**src/rtl/reset_seq_pkg.sv**
```systemverilog
// Shared definitions for the PLL reset sequencer: state encodings, retry
// counter width and the default timing constants.
package reset_seq_pkg;

  typedef enum logic [2:0] {
    ST_PLL_RESET  = 3'd0,
    ST_WAIT_LOCK  = 3'd1,
    ST_SDRAM_INIT = 3'd2,
    ST_SYS_DELAY  = 3'd3,
    ST_RUN        = 3'd4
  } seq_state_e;

  localparam int RETRY_W = 4;
  localparam logic [RETRY_W-1:0] RETRY_MAX = '1;

  localparam int DEF_PLL_RST_CYCLES     = 16;
  localparam int DEF_LOCK_STABLE_CYCLES = 1024;
  localparam int DEF_LOCK_TIMEOUT       = 65536;
  localparam int DEF_INIT_TIMEOUT       = 262144;
  localparam int DEF_SYS_DELAY          = 256;
  localparam int DEF_LOSS_FILTER        = 4;

  function automatic int max2(input int a, input int b);
    return (a > b) ? a : b;
  endfunction

endpackage

```
**src/rtl/pll_reset_sequencer_if.sv**
```systemverilog
// Signal bundle between the reset sequencer (master) and the PLL / SDRAM /
// domain-reset consumers (slave).
interface pll_reset_sequencer_if;

  logic                             locked;
  logic                             sdram_init_done;
  logic                             pll_rst;
  logic                             rst_sdram;
  logic                             rst_system;
  logic                             rst_io;
  logic                             ready;
  logic [2:0]                       seq_state;
  logic [reset_seq_pkg::RETRY_W-1:0] retry_count;
  logic                             fault;

  modport master (
    input  locked, sdram_init_done,
    output pll_rst, rst_sdram, rst_system, rst_io, ready,
           seq_state, retry_count, fault
  );

  modport slave (
    output locked, sdram_init_done,
    input  pll_rst, rst_sdram, rst_system, rst_io, ready,
           seq_state, retry_count, fault
  );

endinterface

```
**src/rtl/pll_reset_sequencer_sync2.sv**
```systemverilog
// Two-flop synchroniser with asynchronous active-low clear, used for the
// asynchronous PLL lock and SDRAM init-done inputs.
module sync2 (
  input  logic i_clk,
  input  logic i_rst_n,
  input  logic i_d,
  output logic o_q
);

  logic r_meta;
  logic r_sync;

  always_ff @(posedge i_clk or negedge i_rst_n) begin
    if (!i_rst_n) begin
      r_meta <= 1'b0;
      r_sync <= 1'b0;
    end else begin
      r_meta <= i_d;
      r_sync <= r_meta;
    end
  end

  assign o_q = r_sync;

endmodule

```
**src/rtl/pll_reset_sequencer.sv**
```systemverilog
// Sequences PLL reset, lock qualification and ordered SDRAM/system/IO reset
// release, with lock-loss filtering and saturating retry accounting.
module pll_reset_sequencer
  import reset_seq_pkg::*;
#(
  parameter int PLL_RST_CYCLES     = DEF_PLL_RST_CYCLES,
  parameter int LOCK_STABLE_CYCLES = DEF_LOCK_STABLE_CYCLES,
  parameter int LOCK_TIMEOUT       = DEF_LOCK_TIMEOUT,
  parameter int INIT_TIMEOUT       = DEF_INIT_TIMEOUT,
  parameter int SYS_DELAY          = DEF_SYS_DELAY,
  parameter int LOSS_FILTER        = DEF_LOSS_FILTER
) (
  input  logic                  clkin,
  input  logic                  resetn,
  pll_reset_sequencer_if.master bus
);

  localparam int TMR_MAX = max2(max2(PLL_RST_CYCLES, LOCK_TIMEOUT),
                                max2(INIT_TIMEOUT, SYS_DELAY));
  localparam int TMR_W   = $clog2(TMR_MAX) + 1;
  localparam int STB_W   = $clog2(LOCK_STABLE_CYCLES) + 1;
  localparam int LOSS_W  = $clog2(LOSS_FILTER) + 1;

  localparam logic [TMR_W-1:0]  PLL_LAST  = TMR_W'(PLL_RST_CYCLES - 1);
  localparam logic [TMR_W-1:0]  LOCK_LAST = TMR_W'(LOCK_TIMEOUT - 1);
  localparam logic [TMR_W-1:0]  INIT_LAST = TMR_W'(INIT_TIMEOUT - 1);
  localparam logic [TMR_W-1:0]  SYS_LAST  = TMR_W'(SYS_DELAY - 1);
  localparam logic [STB_W-1:0]  STB_LAST  = STB_W'(LOCK_STABLE_CYCLES - 1);
  localparam logic [LOSS_W-1:0] LOSS_LAST = LOSS_W'(LOSS_FILTER - 1);

  logic w_lock_s;
  logic w_done_s;

  sync2 u_sync_lock (.i_clk(clkin), .i_rst_n(resetn), .i_d(bus.locked),          .o_q(w_lock_s));
  sync2 u_sync_done (.i_clk(clkin), .i_rst_n(resetn), .i_d(bus.sdram_init_done), .o_q(w_done_s));

  seq_state_e         r_state;
  logic [TMR_W-1:0]   r_tmr;
  logic [STB_W-1:0]   r_stb;
  logic [LOSS_W-1:0]  r_loss;
  logic [RETRY_W-1:0] r_retry;
  logic               r_fault;
  logic               r_pll_rst;
  logic               r_rst_sdram;
  logic               r_rst_system;
  logic               r_rst_io;
  logic               r_ready;

  seq_state_e         w_state_nxt;
  logic [TMR_W-1:0]   w_tmr_nxt;
  logic [STB_W-1:0]   w_stb_nxt;
  logic [LOSS_W-1:0]  w_loss_nxt;
  logic [RETRY_W-1:0] w_retry_nxt;
  logic               w_fault_nxt;
  logic               w_bump;
  logic               w_loss_active;
  logic               w_lost;

  always_ff @(posedge clkin or negedge resetn) begin
    if (!resetn) begin
      r_state      <= ST_PLL_RESET;
      r_tmr        <= '0;
      r_stb        <= '0;
      r_loss       <= '0;
      r_retry      <= '0;
      r_fault      <= 1'b0;
      r_pll_rst    <= 1'b1;
      r_rst_sdram  <= 1'b1;
      r_rst_system <= 1'b1;
      r_rst_io     <= 1'b1;
      r_ready      <= 1'b0;
    end else begin
      r_state      <= w_state_nxt;
      r_tmr        <= w_tmr_nxt;
      r_stb        <= w_stb_nxt;
      r_loss       <= w_loss_nxt;
      r_retry      <= w_retry_nxt;
      r_fault      <= w_fault_nxt;
      // Outputs decode the next state so each reset changes on the same edge as the state.
      r_pll_rst    <= (w_state_nxt == ST_PLL_RESET);
      r_rst_sdram  <= (w_state_nxt == ST_PLL_RESET) || (w_state_nxt == ST_WAIT_LOCK);
      r_rst_system <= (w_state_nxt != ST_SYS_DELAY) && (w_state_nxt != ST_RUN);
      r_rst_io     <= (w_state_nxt != ST_RUN);
      r_ready      <= (w_state_nxt == ST_RUN);
    end
  end

  always_comb begin
    w_state_nxt   = r_state;
    w_fault_nxt   = r_fault;
    w_bump        = 1'b0;
    w_tmr_nxt     = '0;
    w_stb_nxt     = '0;
    w_loss_nxt    = '0;
    w_retry_nxt   = r_retry;
    w_loss_active = (r_state == ST_SDRAM_INIT) || (r_state == ST_SYS_DELAY) ||
                    (r_state == ST_RUN);
    w_lost        = w_loss_active && !w_lock_s && (r_loss == LOSS_LAST);

    case (r_state)
      ST_PLL_RESET: begin
        if (r_tmr == PLL_LAST) w_state_nxt = ST_WAIT_LOCK;
      end
      ST_WAIT_LOCK: begin
        // A lock that qualifies on the timeout cycle still counts as success.
        if (w_lock_s && (r_stb == STB_LAST)) begin
          w_state_nxt = ST_SDRAM_INIT;
        end else if (r_tmr == LOCK_LAST) begin
          w_state_nxt = ST_PLL_RESET;
          w_bump      = 1'b1;
        end
      end
      ST_SDRAM_INIT: begin
        if (w_done_s) begin
          w_state_nxt = ST_SYS_DELAY;
        end else if (r_tmr == INIT_LAST) begin
          w_state_nxt = ST_PLL_RESET;
          w_fault_nxt = 1'b1;
          w_bump      = 1'b1;
        end
      end
      ST_SYS_DELAY: begin
        if (r_tmr == SYS_LAST) w_state_nxt = ST_RUN;
      end
      ST_RUN: begin
        w_state_nxt = ST_RUN;
      end
      default: begin
        w_state_nxt = ST_PLL_RESET;
      end
    endcase

    // Filtered lock loss overrides whatever the state decided this cycle.
    if (w_lost) begin
      w_state_nxt = ST_PLL_RESET;
      w_fault_nxt = r_fault;
      w_bump      = 1'b1;
    end

    if (w_state_nxt == r_state) begin
      w_tmr_nxt  = (r_state == ST_RUN) ? r_tmr : r_tmr + 1'b1;
      w_stb_nxt  = ((r_state == ST_WAIT_LOCK) && w_lock_s) ? r_stb + 1'b1 : '0;
      w_loss_nxt = (w_loss_active && !w_lock_s) ? r_loss + 1'b1 : '0;
    end

    if (w_bump && (r_retry != RETRY_MAX)) w_retry_nxt = r_retry + 1'b1;
  end

  assign bus.pll_rst     = r_pll_rst;
  assign bus.rst_sdram   = r_rst_sdram;
  assign bus.rst_system  = r_rst_system;
  assign bus.rst_io      = r_rst_io;
  assign bus.ready       = r_ready;
  assign bus.seq_state   = r_state;
  assign bus.retry_count = r_retry;
  assign bus.fault       = r_fault;

endmodule
```
**src/flat_wrapper.sv**
```systemverilog
// flat-port wrapper written by rule: the top's interface ports become plain ports
module pll_reset_sequencer_flat import reset_seq_pkg::*;
#(
  parameter int PLL_RST_CYCLES     = DEF_PLL_RST_CYCLES,
  parameter int LOCK_STABLE_CYCLES = DEF_LOCK_STABLE_CYCLES,
  parameter int LOCK_TIMEOUT       = DEF_LOCK_TIMEOUT,
  parameter int INIT_TIMEOUT       = DEF_INIT_TIMEOUT,
  parameter int SYS_DELAY          = DEF_SYS_DELAY,
  parameter int LOSS_FILTER        = DEF_LOSS_FILTER
)
  (clkin, resetn, bus_locked, bus_sdram_init_done, bus_pll_rst, bus_rst_sdram, bus_rst_system, bus_rst_io, bus_ready, bus_seq_state, bus_retry_count, bus_fault);
  pll_reset_sequencer_if bus_i ();
  input  logic clkin;
  input  logic resetn;
  input wire logic [$bits(bus_i.locked)-1:0] bus_locked;
  input wire logic [$bits(bus_i.sdram_init_done)-1:0] bus_sdram_init_done;
  output wire logic [$bits(bus_i.pll_rst)-1:0] bus_pll_rst;
  output wire logic [$bits(bus_i.rst_sdram)-1:0] bus_rst_sdram;
  output wire logic [$bits(bus_i.rst_system)-1:0] bus_rst_system;
  output wire logic [$bits(bus_i.rst_io)-1:0] bus_rst_io;
  output wire logic [$bits(bus_i.ready)-1:0] bus_ready;
  output wire logic [$bits(bus_i.seq_state)-1:0] bus_seq_state;
  output wire logic [$bits(bus_i.retry_count)-1:0] bus_retry_count;
  output wire logic [$bits(bus_i.fault)-1:0] bus_fault;
  assign bus_i.locked = bus_locked;
  assign bus_i.sdram_init_done = bus_sdram_init_done;
  assign bus_pll_rst = bus_i.pll_rst;
  assign bus_rst_sdram = bus_i.rst_sdram;
  assign bus_rst_system = bus_i.rst_system;
  assign bus_rst_io = bus_i.rst_io;
  assign bus_ready = bus_i.ready;
  assign bus_seq_state = bus_i.seq_state;
  assign bus_retry_count = bus_i.retry_count;
  assign bus_fault = bus_i.fault;
  pll_reset_sequencer #(.PLL_RST_CYCLES(PLL_RST_CYCLES), .LOCK_STABLE_CYCLES(LOCK_STABLE_CYCLES), .LOCK_TIMEOUT(LOCK_TIMEOUT), .INIT_TIMEOUT(INIT_TIMEOUT), .SYS_DELAY(SYS_DELAY), .LOSS_FILTER(LOSS_FILTER)) u_core (.clkin(clkin), .resetn(resetn), .bus(bus_i));
endmodule
```
**config.mk**
```make
export PLATFORM = ihp-sg13g2
export DESIGN_NAME = pll_reset_sequencer_flat
export DESIGN_NICKNAME = d
export VERILOG_FILES = /design/src/rtl/reset_seq_pkg.sv /design/src/rtl/pll_reset_sequencer_if.sv /design/src/rtl/pll_reset_sequencer_sync2.sv /design/src/rtl/pll_reset_sequencer.sv /design/src/flat_wrapper.sv
export SDC_FILE = /design/constraint.sdc
export NUM_CORES = 1
export LEC_CHECK = 0
export ABC_CLOCK_PERIOD_IN_PS = 1900
export BUFFER_PORTS_ARGS = -buffer_cell sg13g2_buf_4
export CAP_MARGIN = 20
export CELL_PAD_IN_SITES_DETAIL_PLACEMENT = 1
export CELL_PAD_IN_SITES_GLOBAL_PLACEMENT = 2
export CORE_MARGIN = 17
export CORE_UTILIZATION = 42
export DETAILED_ROUTE_END_ITERATION = 10
export GPL_ROUTABILITY_DRIVEN = 0
export PLACE_DENSITY = 0.79
export SYNTH_ARGS = -nofsm -noshare
export SYNTH_HDL_FRONTEND = slang
export SYNTH_SLANG_ARGS = --single-unit
```
**constraint.sdc**
```tcl
create_clock -name clkin -period 1.9 [get_ports clkin]
set_clock_uncertainty 0.2 [all_clocks]
set_input_delay 0.19 -clock clkin [delete_from_list [all_inputs] [get_ports clkin]]
set_output_delay 0.19 -clock clkin [all_outputs]
set_load 0.03 [all_outputs]
```
======== After elaboration in Yosys (flattened, before gate mapping) ========
Index checks and enable logic that the tools add are counted.
storage, ports and cells
  bits in registers ....................... 50
  output and inout bits ................... 13
  input port bits ......................... 4
  word-level logic and storage cells ...... 71
  memories ................................ 0
  memory bits (read-only) ................. 0
  bits in latches ......................... 0
  memory bits (writable) .................. 0
cells by class
  muxes and demuxes ....................... 20
  $lt $le $gt $ge ......................... 0
  div/mod/pow operators ................... 0
  add/subtract/negate cells ............... 4
  bitwise operators ....................... 2
  reductions and logical operators ........ 13
  shift operators ......................... 0
  multipliers ............................. 0
  equality and inequality tests ........... 17
operators by type and width
  kind                                                                     count
  19-bit two-way mux                                                       2
  3-bit two-way mux                                                        9
  11-bit two-way mux                                                       2
  19-bit by 1-bit adder with 19-bit output, second input constant          1
  19-bit by 16-bit equality test with 1-bit output, second input constant  1
  19-bit by 18-bit equality test with 1-bit output, second input constant  1
  19-bit by 4-bit equality test with 1-bit output, second input constant   1
  19-bit by 8-bit equality test with 1-bit output, second input constant   1
  3-bit case mux with 5 select lines                                       1
  11-bit by 1-bit adder with 11-bit output, second input constant          1
  11-bit by 10-bit equality test with 1-bit output, second input constant  1
  3-bit by 2-bit equality test with 1-bit output, second input constant    3
  3-bit by 1-bit equality test with 1-bit output, second input constant    2
  3-bit equality test, second input constant                               2
  1-bit logical AND                                                        6
  3-bit logical NOT                                                        2
  1-bit two-way mux                                                        5
  4-bit by 1-bit adder with 4-bit output, second input constant            1
  4-bit inequality test, second input constant                             1
  4-bit AND reduction                                                      1
  3-bit by 1-bit adder with 3-bit output, second input constant            1
  3-bit equality test                                                      1
  1-bit logical OR                                                         3
  3-bit by 2-bit inequality test with 1-bit output, second input constant  1
  5 further kinds                                                          6

======== Logic depth before layout (Yosys ltp) ========
Gate-level depths: netlist (run 1).
  depth after elaboration ................. 8
  mapped depth ............................ 9
  gate-level depth less buffers ........... 6

======== Modules after synthesis ========
Synthesis (run 1) repeated with hierarchy kept, for this count alone.
unflattened totals
  cells, all modules ...................... 247
  area total of the unflattened synthesis .. 4428.9 um^2
by module, submodules not included
  module               instances  area an instance (um^2)  cells an instance
  pll_reset_sequencer  1          4232.9                   243
  sync2                2          98.0                     2

======== Least setup slack after synthesis (run 1) ========
No wires, ideal clock.
  path type ............................... register to register
  start ................................... register u_core.r_tmr[5]
  end ..................................... register u_core.r_loss[1]
  data arrival time ....................... 1.204 ns
  cell stages (with the launch flop) ...... 9
  buffers on the path ..................... 2
  slack ................................... 0.368 ns
  clock period less this slack ............ 1.532 ns
  required time ........................... 1.572 ns
  cells stage by stage .................... dfrbpq_1 -> nand4_1 -> nor4_2 -> a221oi_1 -> nor3_1 -> or4_1 -> buf_8 -> buf_16 -> nor3_2
between the ends
  cells in the longest elaborated chain, start to end .. 7
  elaborated cells on any way between the ends .. 14
  classes of those cells .................. 5 x eq/ne; 9 x mux
ends and longest elaborated chain
  element                                                                                                                      line                                                    RTL
  start: declaration                                                                                                           pll_reset_sequencer.sv:38                               logic [TMR_W-1:0] r_tmr;
  start signal: assignment                                                                                                     pll_reset_sequencer.sv:74                               r_tmr <= w_tmr_nxt;
  19-bit by 18-bit equality test with 1-bit output / 19-bit by 16-bit equality test with 1-bit output (equally long branches)  pll_reset_sequencer.sv:116, pll_reset_sequencer.sv:108
  3-bit two-way mux (on tied branches)                                                                                         pll_reset_sequencer.sv:116, pll_reset_sequencer.sv:108
  3-bit two-way mux (on tied branches)                                                                                         pll_reset_sequencer.sv:114, pll_reset_sequencer.sv:106
  3-bit case mux with 5 select lines *                                                                                         pll_reset_sequencer.sv:100                              case (r_state)
  3-bit two-way mux *                                                                                                          pll_reset_sequencer.sv:134                              if (w_lost) begin
  3-bit equality test *                                                                                                        pll_reset_sequencer.sv:140                              if (w_state_nxt == r_state) begin
  3-bit two-way mux *                                                                                                          pll_reset_sequencer.sv:140
  named net u_core.w_loss_nxt[1]                                                                                               pll_reset_sequencer.sv:52                               logic [LOSS_W-1:0] w_loss_nxt;
  end signal: assignment                                                                                                       pll_reset_sequencer.sv:76                               r_loss <= w_loss_nxt;
  end: declaration                                                                                                             pll_reset_sequencer.sv:40                               logic [LOSS_W-1:0] r_loss;
Mark *: on every way through the listed nets, which the timed path passes. The rest lies on a longest branch.
A chain may end at the register's enable or synchronous reset.

======== Worst setup path in the final report (run 1) ========
  start ................................... register u_core.r_tmr[11]
  end ..................................... register u_core.r_tmr[7]
between the ends
  cells in the longest elaborated chain, start to end .. 7
  elaborated cells on any way between the ends .. 15
  classes of those cells .................. 6 x eq/ne; 9 x mux
ends and longest elaborated chain
  element                                                                                                                      line
  19-bit by 18-bit equality test with 1-bit output / 19-bit by 16-bit equality test with 1-bit output (equally long branches)  pll_reset_sequencer.sv:116, pll_reset_sequencer.sv:108
  3-bit two-way mux (on tied branches)                                                                                         pll_reset_sequencer.sv:116, pll_reset_sequencer.sv:108
  3-bit two-way mux (on tied branches)                                                                                         pll_reset_sequencer.sv:114, pll_reset_sequencer.sv:106
  3-bit case mux with 5 select lines *                                                                                         pll_reset_sequencer.sv:100
  3-bit two-way mux *                                                                                                          pll_reset_sequencer.sv:134
  3-bit equality test *                                                                                                        pll_reset_sequencer.sv:140
  2-bit inequality test (no source line) / 19-bit two-way mux (equally long branches)                                          n/a
Mark *: on every way between the ends. The rest lies on a longest branch, timed or not.

==> results of run 1 <==
[per-layer routing]
| metal | vias up | global-route usage [%] | wire [µm] |
|---|---|---|---|
| Metal1 | 938 | - | - |
| Metal5 | - | 0 | 0 |
| Metal3 | 16 | 8.03 | 2860 |
| Metal4 | 0 | 0 | 77 |
| Metal2 | 758 | 13.9 | 3750 |
[worst max-delay path, cell delays in order (launching register included)]
cell      delay [ns]
dfrbpq_1        0.26
nand4_1         0.21
nor4_2          0.21
a221oi_1        0.19
nor3_1          0.14
or4_1           0.22
buf_1           0.16
nor2_2          0.05
[area by class of cell]
class,count,area (µm²),area share [%]
flip-flops and latches,49,2400,47.9
multi-input cells,167,1860,37.1
repair buffers,43,499,9.96
clock buffers,9,131,2.61
inverters,15,81.6,1.63
clock inverters,7,38.1,0.761
[path summary, 6_finish.rpt]
| path | start | to |
|---|---|---|
| max reg2reg | u_core.r_tmr[11] | u_core.r_tmr[7] |
| min | u_core.u_sync_lock.r_meta | u_core.u_sync_lock.o_q |
| max | u_core.r_tmr[11] | u_core.r_tmr[7] |
| min in group asynchronous | resetn | u_core.r_tmr[16] |
| min reg2reg | u_core.u_sync_lock.r_meta | u_core.u_sync_lock.o_q |
| max in group asynchronous | resetn | u_core.r_stb[5] |
[flip-flops by register name, summed over array words and instances, names as in the netlist]
name and cells:
u_core.bus.ready 1, u_core.bus.rst_io 1, u_core.r_stb 11, u_core.u_sync_done.o_q 1, u_core.r_tmr 19, u_core.u_sync_done.r_meta 1, u_core.u_sync_lock.o_q 1, u_core.u_sync_lock.r_meta 1
u_core.bus.fault 1, u_core.r_loss 3, u_core.bus.rst_system 1, u_core.bus.pll_rst 1, u_core.bus.seq_state 2, u_core.bus.rst_sdram 1, u_core.bus.retry_count 4
[per-stage QoR]
stage / hold slack (ns) / utilization (%) / power, mW
after floorplan: -0.0164 / - / 1.41
after global placement: -0.0152 / 47.3 / 1.44
after detailed placement: -0.0147 / 47.3 / 1.44
after CTS: 0.00670 / 49.6 / 1.85
after global routing: 0.00706 / 49.6 / 1.89
final: 0.00420 / 49.6 / 1.83
[layout by cell type (no fill, tap or decap), drive strengths merged, types with 2 or more instances in the layout]
master and count:
dfrbpq 49, buf 48, nor2 33, inv 22, xor2 19, nand2 17, xnor2 12, nor3 10
nand3 9, nand4 8, a21oi 8, nor4 8, and2 6, and4 6, o21ai 5, nor2b 5
or2 5, dlygate4sd3 4, nand2b 3, mux2 3, nand3b 2, a221oi 2, and3 2
[cells by family (layout without fill, tap and decap cells)]
kind of cell,count (synthesis),in the layout
AND/OR/NAND/NOR,116,116
buffers and inverters,22,74
flip-flops,49,49
XOR/XNOR,31,31
AO/OA/AOI/OAI,17,17
multiplexers,3,3
[cell usage after synthesis (4+ instances only)]
library cell  number  share of area, %
a21oi_1            7               1.4
and2_1             6               1.2
and4_1             6               1.9
dfrbpq_1          49                53
inv_1             15               1.8
nand2_1           17               2.7
nand3_1            9               1.8
nand4_1            8               1.9
nor2_1            14               2.3
nor2_2            19               4.6
nor2b_1            4              0.81
nor3_1             7               1.4
nor4_1             5               1.2
o21ai_1            5               1.0
or2_1              4              0.81
xnor2_1           12               3.9
xor2_1            19               6.1
[repair_timing]
| item | 4_1_cts | 5_1_grt |
|---|---|---|
| gates resized for setup | 0 | 1 |
| hold buffers | 4 | 0 |
| setup endpoints to repair | 0 | 22 |
| hold endpoints to repair | 6 | 0 |
[report_power, final]
| part | switching (mW) | internal [mW] |
|---|---|---|
| logic | 0.0192 | 0.0149 |
| registers | 0.00453 | 1.39 |
| clock network | 0.221 | 0.185 |
| total | 0.244 | 1.59 |
==> flow_summary.yaml, run 1 <==
outcome:
  outcome: "complete, no violations"
worst_hold_path:
  hold_path_depth: 0
  hold_class: "flop to flop"
layout:
  diodes: 0
  nNetsFinal: 289
  drive_above_1_share_pct: 19.7
  area_growth_pct: 11.5
  nFillCells: 672
  fin_cells: 290
  final_cell_area_mm2: 0.00501
power_and_ir_drop:
  leakage_nw: 317
  power.density_mw_per_mm2: 365
  vdd_drop_max_uv: 4480
floorplanning:
  fp.dieH_um: 137
  rows: 26
  die-area_mm2: 0.0189
  fp.dieW_um: 137
  ioPinCount: 17
  start_util_pct: 44.5
  tap_cells: 0
  core_mm2: 0.0101
clock_tree:
  cts_buffer_depth: 2
  clkLatencyLatePin_ns: 0.23
  cts_num_sinks: 49
  root_buffer: "buf_4"
  htree_levels: 3
  path_clk_slew_ns: 0.05
  cts_setup_buffers: 0
  cts_buffers: 9
  cts_tree: "done"
placement:
  placed_cell_area_mm2: 0.00477
  place_inst: 270
  pre_cts_ws_ns: 0.121
  io_buffer_count: 16
  hpwl_um: 5100
logic_synthesis:
  syn-cell-area_mm2: 0.00449
  synthSimpleGateAreaFrac_pct: 26.2
  yosysSeqAreaShare_pct: 53.4
  ys.warnings.count: 1
  ys_seq_elements: 49
  synth_flop_cell: "dfrbpq_1"
  synth.area.mux_share_pct: 1.21
  synth_nets: 242
  synth_comb_area_leader: "simple AND/OR/NAND/NOR gates"
  synth_xor_area_share_pct: 10.0
  syn_avg_cell_area_um2: 18.9
  yosysUniqueCellTypes: 36
  synth_compound_area_share_pct: 3.92
  netlist_instances: 238
worst_setup_path:
  crit_type: "flop to flop"
  endpoint_kind: "flop"
  reg2reg_slack_ns: 0.15
  crit_required_ns: 1.82
  cp.arrival_ns: 1.67
  start_kind: "flop"
  r2r_cells: 7
  worstPathMaxFanout: 7
drt:
  drt_first_pass_iters: 4
  drc: 0
  wl_um: 6690
  antenna_left: 0
  num_vias: 1712
  vias_per_cell: 5.90
  dr.first_iter.drc_count: 70
  wire_per_inst_um: 23.1
timing:
  post-route-period-util_pct: 92.0
  rsz0062_at_grt: "no"
  hold_viol_final: 0
  setup_violations: 0
  drv_fanout: 0
  worst_slew_pin_slew_ns: 0.252
  fmax_mhz: 572
  min_period_ns: 1.75
  drv_slew: 0
  setup_slack_ns: 0.152
  tns_ns: 0
  slew_headroom_pct: 89.9
job:
  drv_cap: 0
global_route:
  track_usage_pct: 5.30
  grt_pass1_wl_um: 11500
  grt.overflow.total: 0
  grt_start_max_net_pins: 9
  grt_pass1_vias: 1882
  antenna_found_initial: 0
(Power assumes the default switching activity.)
==> run 2: changes to the inputs <==
- CORE_MARGIN: 17 -> 20
==> flow_summary.yaml, run 2 (synthesis results as in run 1) <==
worst_setup_path:
  crit_chain: "and4_1 -> and2_1 -> a221oi_1 -> nor3_1 -> or4_1 -> buf_1 -> nor3_1"
  endpoint_kind: "flop"
  r2r-end: "u_core.r_loss[0]"
  worst-path-stages: 7
  critPathTopFamily: "simple AND/OR/NAND/NOR gates"
  start_kind: "flop"
  critical_path.most_common_cell: "nor3_1"
  max_stage_delay_ns: 0.35
  reg2reg_slack_ns: 0.15
  cp-startpoint: "u_core.r_stb[0]"
  cp_slowest_cell: "or4_1"
  crit_type: "flop to flop"
  worstPathMaxFanout: 8
  reg2reg_from: "u_core.r_stb[0]"
  r2r_cells: 7
  worstSetupEndpoint: "u_core.r_loss[0]"
  cp.arrival_ns: 1.65
  cp.buffers_inverters: 1
  crit_required_ns: 1.80
timing:
  setup_violations: 0
  post-route-period-util_pct: 92.2
  rsz0062_at_grt: "no"
  drv_fanout: 0
  tns_ns: 0
  setup_slack_ns: 0.147
  min_period_ns: 1.75
  drv_slew: 0
  worst_slew_pin_slew_ns: 0.247
  slew_headroom_pct: 90.2
  hold_viol_final: 0
  fmax_mhz: 571
floorplanning:
  fp.dieW_um: 143
  core_mm2: 0.0101
  start_util_pct: 44.3
  tap_cells: 0
  ioPinCount: 17
  rows: 26
  die-area_mm2: 0.0206
  fp.dieH_um: 143
clock_tree:
  cts_buffers: 9
  cts_buffer_depth: 2
  cts_tree: "done"
  cts_setup_buffers: 0
  clkLatencyLatePin_ns: 0.23
  root_buffer: "buf_4"
  path_clk_slew_ns: 0.05
  cts_num_sinks: 49
  post_cts_resized: 0
  htree_levels: 3
layout:
  area_growth_pct: 11.9
  largest_reg_flops: 19
  final_cell_area_mm2: 0.00503
  regArea_mm2: 0.00240
  nNetsFinal: 292
  multi_input_area_mm2: 0.00186
  nFillCells: 670
  fin_cells: 293
  diodes: 0
  final_cell_mix: "dfrbpq_1 (49), buf_4 (25), buf_1 (24)"
  drive_above_1_share_pct: 18.8
  final_common_cell: "dfrbpq_1"
  registers.top_by_ff_count: "u_core.r_tmr"
global_route:
  grt_pass1_vias: 1870
  grt_start_max_net_pins: 9
  grt_pass1_wl_um: 11600
  antenna_found_initial: 0
  track_usage_pct: 5.07
  grt.overflow.total: 0
placement:
  placed_cell_area_mm2: 0.00479
  pre_cts_ws_ns: 0.159
  place_inst: 273
  hpwl_um: 5480
  io_buffer_count: 16
job:
  drv_cap: 0
drt:
  wire_per_inst_um: 24.1
  dr.first_iter.drc_count: 93
  antenna_left: 0
  wl_um: 7050
  drc: 0
  drt_first_pass_iters: 4
  vias_per_cell: 5.90
  num_vias: 1730
power_and_ir_drop:
  vdd_drop_max_uv: 2900
  total_power_mw: 1.84
  leakage_nw: 321
  power.density_mw_per_mm2: 366
worst_hold_path:
  holdCritStartpoint: "u_core.u_sync_done.r_meta"
  hold_class: "flop to flop"
outcome:
  outcome: "complete, no violations"
[run 2: repair_timing]
action | in CTS | in global routing
hold endpoints to repair | 7 | 0
hold buffers | 4 | 0
setup endpoints to repair | 0 | 0
[run 2: final cells by class]
type                            count  share of cell area (%)
Clock buffer                        9                    2.60
Clock inverter                      7                   0.758
Inverter                           15                    1.62
Multi-Input combinational cell    167                    36.9
Sequential cell                    49                    47.8
Timing Repair Buffer               46                    10.3
[run 2: worst min path at each step]
stage / endpoint / slack, ns / depth (start not counted)
after floorplan: u_core.u_sync_done.o_q / -0.02 / 0
after global placement: u_core.u_sync_lock.o_q / -0.02 / 0
after detailed placement: u_core.u_sync_lock.o_q / -0.02 / 0
after CTS: u_core.u_sync_done.o_q / 0.004 / 0
after global routing: u_core.u_sync_done.o_q / 0.009 / 0
final: u_core.u_sync_done.o_q / 0.003 / 0
[run 2: where the power goes]
part,internal [mW],switching [mW]
Combinational,0.0144,0.0190
Sequential,1.38,0.00484
Clock,0.186,0.229
Total,1.58,0.253
[run 2: through the flow]
step           hold WS [ns]  utilization, %
2_1_floorplan       -0.0164               -
3_3_place_gp        -0.0158            47.2
3_5_place_dp        -0.0152            47.2
4_1_cts             0.00439            49.6
5_1_grt             0.00947            49.6
6_report            0.00329            49.6
[run 2: worst reg2reg max path, stage by stage, from the launching register on]
cell and delay (ns):
dfrbpq_1 0.22, and4_1 0.15, and2_1 0.16, a221oi_1 0.24, nor3_1 0.08, or4_1 0.35, buf_1 0.14, nor3_1 0.08
[run 2: layer usage]
metal / wire, µm / vias up / part of all wire, % / track usage, %
Metal5: 0 / - / 0 / 0
Metal2: 4130 / 779 / 59 / 13.3
Metal1: - / 947 / - / -
Metal4: 7 / 0 / 0.099 / 0
Metal3: 2910 / 4 / 41 / 7.64
==> run 3: changes to the inputs <==
- ABC_CLOCK_PERIOD_IN_PS: 1900 -> 2000
- clock period: 1.9 -> 2 ns (I/O delays scaled with it)
==> flow_summary.yaml, run 3 (synthesis results as in run 1) <==
outcome:
  outcome: "complete, no violations"
clock_tree:
  path_clk_slew_ns: 0.05
  htree_levels: 3
  root_buffer: "buf_4"
  cts_tree: "done"
  cts_setup_buffers: 0
  cts_num_sinks: 49
  cts_buffers: 9
  clkLatencyLatePin_ns: 0.24
  cts_buffer_depth: 2
power_and_ir_drop:
  clkPwrFrac_pct: 22.4
  p_int_mw: 1.51
  power.density_mw_per_mm2: 351
  power.net_switching_mw: 0.237
  leakage_nw: 324
  swShare_pct: 13.6
  seqPwrFrac_pct: 75.8
  vdd_drop_max_uv: 3280
  combPwrFrac_pct: 1.8
layout:
  fin_cells: 285
  final_cell_area_mm2: 0.00496
  diodes: 0
  final_common_cell: "dfrbpq_1"
  area_growth_pct: 10.4
  largest_reg_flops: 19
  nNetsFinal: 284
  registers.top_by_ff_count: "u_core.r_tmr"
  multi_input_area_mm2: 0.00186
  drive_above_1_share_pct: 20.4
  nFillCells: 671
  final_cell_mix: "dfrbpq_1 (49), buf_4 (25), inv_1 (22)"
  regArea_mm2: 0.00240
drt:
  drc: 0
  antenna_left: 0
  dr_wl_metal3_um: 3000
  wire_per_inst_um: 24.0
  wl_metal4_um: 21
  dr.first_iter.drc_count: 63
  wl_metal2_um: 3800
  drt_first_pass_iters: 4
  vias_per_cell: 5.99
  num_vias: 1706
  wl_um: 6830
floorplanning:
  fp.dieW_um: 143
  fp.dieH_um: 143
  start_util_pct: 44.3
  core_mm2: 0.0101
  ioPinCount: 17
  tap_cells: 0
  die-area_mm2: 0.0206
  rows: 26
worst_setup_path:
  cp.buffers_inverters: 2
  critPathTopFamily: "simple AND/OR/NAND/NOR gates"
  crit_required_ns: 1.92
  cp_slowest_cell: "dfrbpq_1"
  crit_chain: "nand4_1 -> nor4_2 -> a221oi_1 -> nor3_1 -> or4_1 -> buf_8 -> buf_2 -> nor2_2"
  max_stage_delay_ns: 0.27
  crit_type: "flop to flop"
  worstPathMaxFanout: 8
  cp.arrival_ns: 1.67
  start_kind: "flop"
  endpoint_kind: "flop"
placement:
  io_buffer_count: 16
  placed_cell_area_mm2: 0.00472
  hpwl_um: 5180
  place_inst: 265
timing:
  tns_ns: 0
  min_period_ns: 1.74
  post-route-period-util_pct: 87.2
  slew_headroom_pct: 89.8
  drv_fanout: 0
  hold_viol_final: 0
  rsz0062_at_grt: "no"
  setup_violations: 0
  drv_slew: 0
  worst_slew_pin_slew_ns: 0.255
  fmax_mhz: 573
global_route:
  grt.overflow.total: 0
  grt_pass1_vias: 1915
  antenna_found_initial: 0
  track_usage_pct: 5.00
  grt_start_max_net_pins: 9
  grt_pass1_wl_um: 11300
worst_hold_path:
  hold_class: "flop to flop"
job:
  drv_cap: 0
run 3: stage by stage:
step           worst slack [ns]  hold WS (ns)  utilization (%)  power (mW)
3_5_place_dp              0.124       -0.0144             46.6        1.36
6_report                  0.255      0.000660             48.9        1.74
5_1_grt                   0.103        0.0115             48.9        1.80
4_1_cts                   0.106       0.00234             48.9        1.76
3_3_place_gp              0.156       -0.0160             46.6        1.36
2_1_floorplan             0.468       -0.0164                -        1.34
run 3: area by class of cell:
cell class              instances  area share [%]
clock inverters                 7           0.768
multi-input cells             167            37.5
repair buffers                 38            9.07
flip-flops and latches         49            48.4
inverters                      15            1.65
clock buffers                   9            2.63
run 3: metal layers:
metal	global-route usage (%)	vias to the layer above	share of wire, %
Metal1	-	931	-
Metal2	12.6	769	56
Metal3	7.95	6	44
Metal4	0	0	0.31
Metal5	0	-	0
run 3: power by group through the flow:
stage / Sequential [mW] / Combinational [mW] / Clock, mW
detailed placement: 1.34 / 0.0268 / 0
finish: 1.32 / 0.0314 / 0.391
floorplan: 1.34 / 0.00663 / 0
global placement: 1.34 / 0.0265 / 0
CTS: 1.32 / 0.0320 / 0.409
global route: 1.32 / 0.0356 / 0.444
run 3: repair_timing:
item / CTS / global route
resized for setup: 0 / 1
setup endpoints to repair: 0 / 8
hold buffers: 4 / 0
endpoints found under the hold margin: 7 / 0
run 3: path summary, 6_finish.rpt:
kind                                      startpoint                      to  slack (ns)  cells past startpoint
max                                 u_core.r_tmr[11]        u_core.r_tmr[11]        0.26                      8
min                        u_core.u_sync_done.r_meta  u_core.u_sync_done.o_q      0.0007                      0
max reg2reg                         u_core.r_tmr[11]        u_core.r_tmr[11]        0.26                      8
min reg2reg                u_core.u_sync_done.r_meta  u_core.u_sync_done.o_q      0.0007                      0
max in group asynchronous                     resetn         u_core.r_stb[4]        0.76                      4
min in group asynchronous                     resetn        u_core.r_tmr[12]        0.34                      2
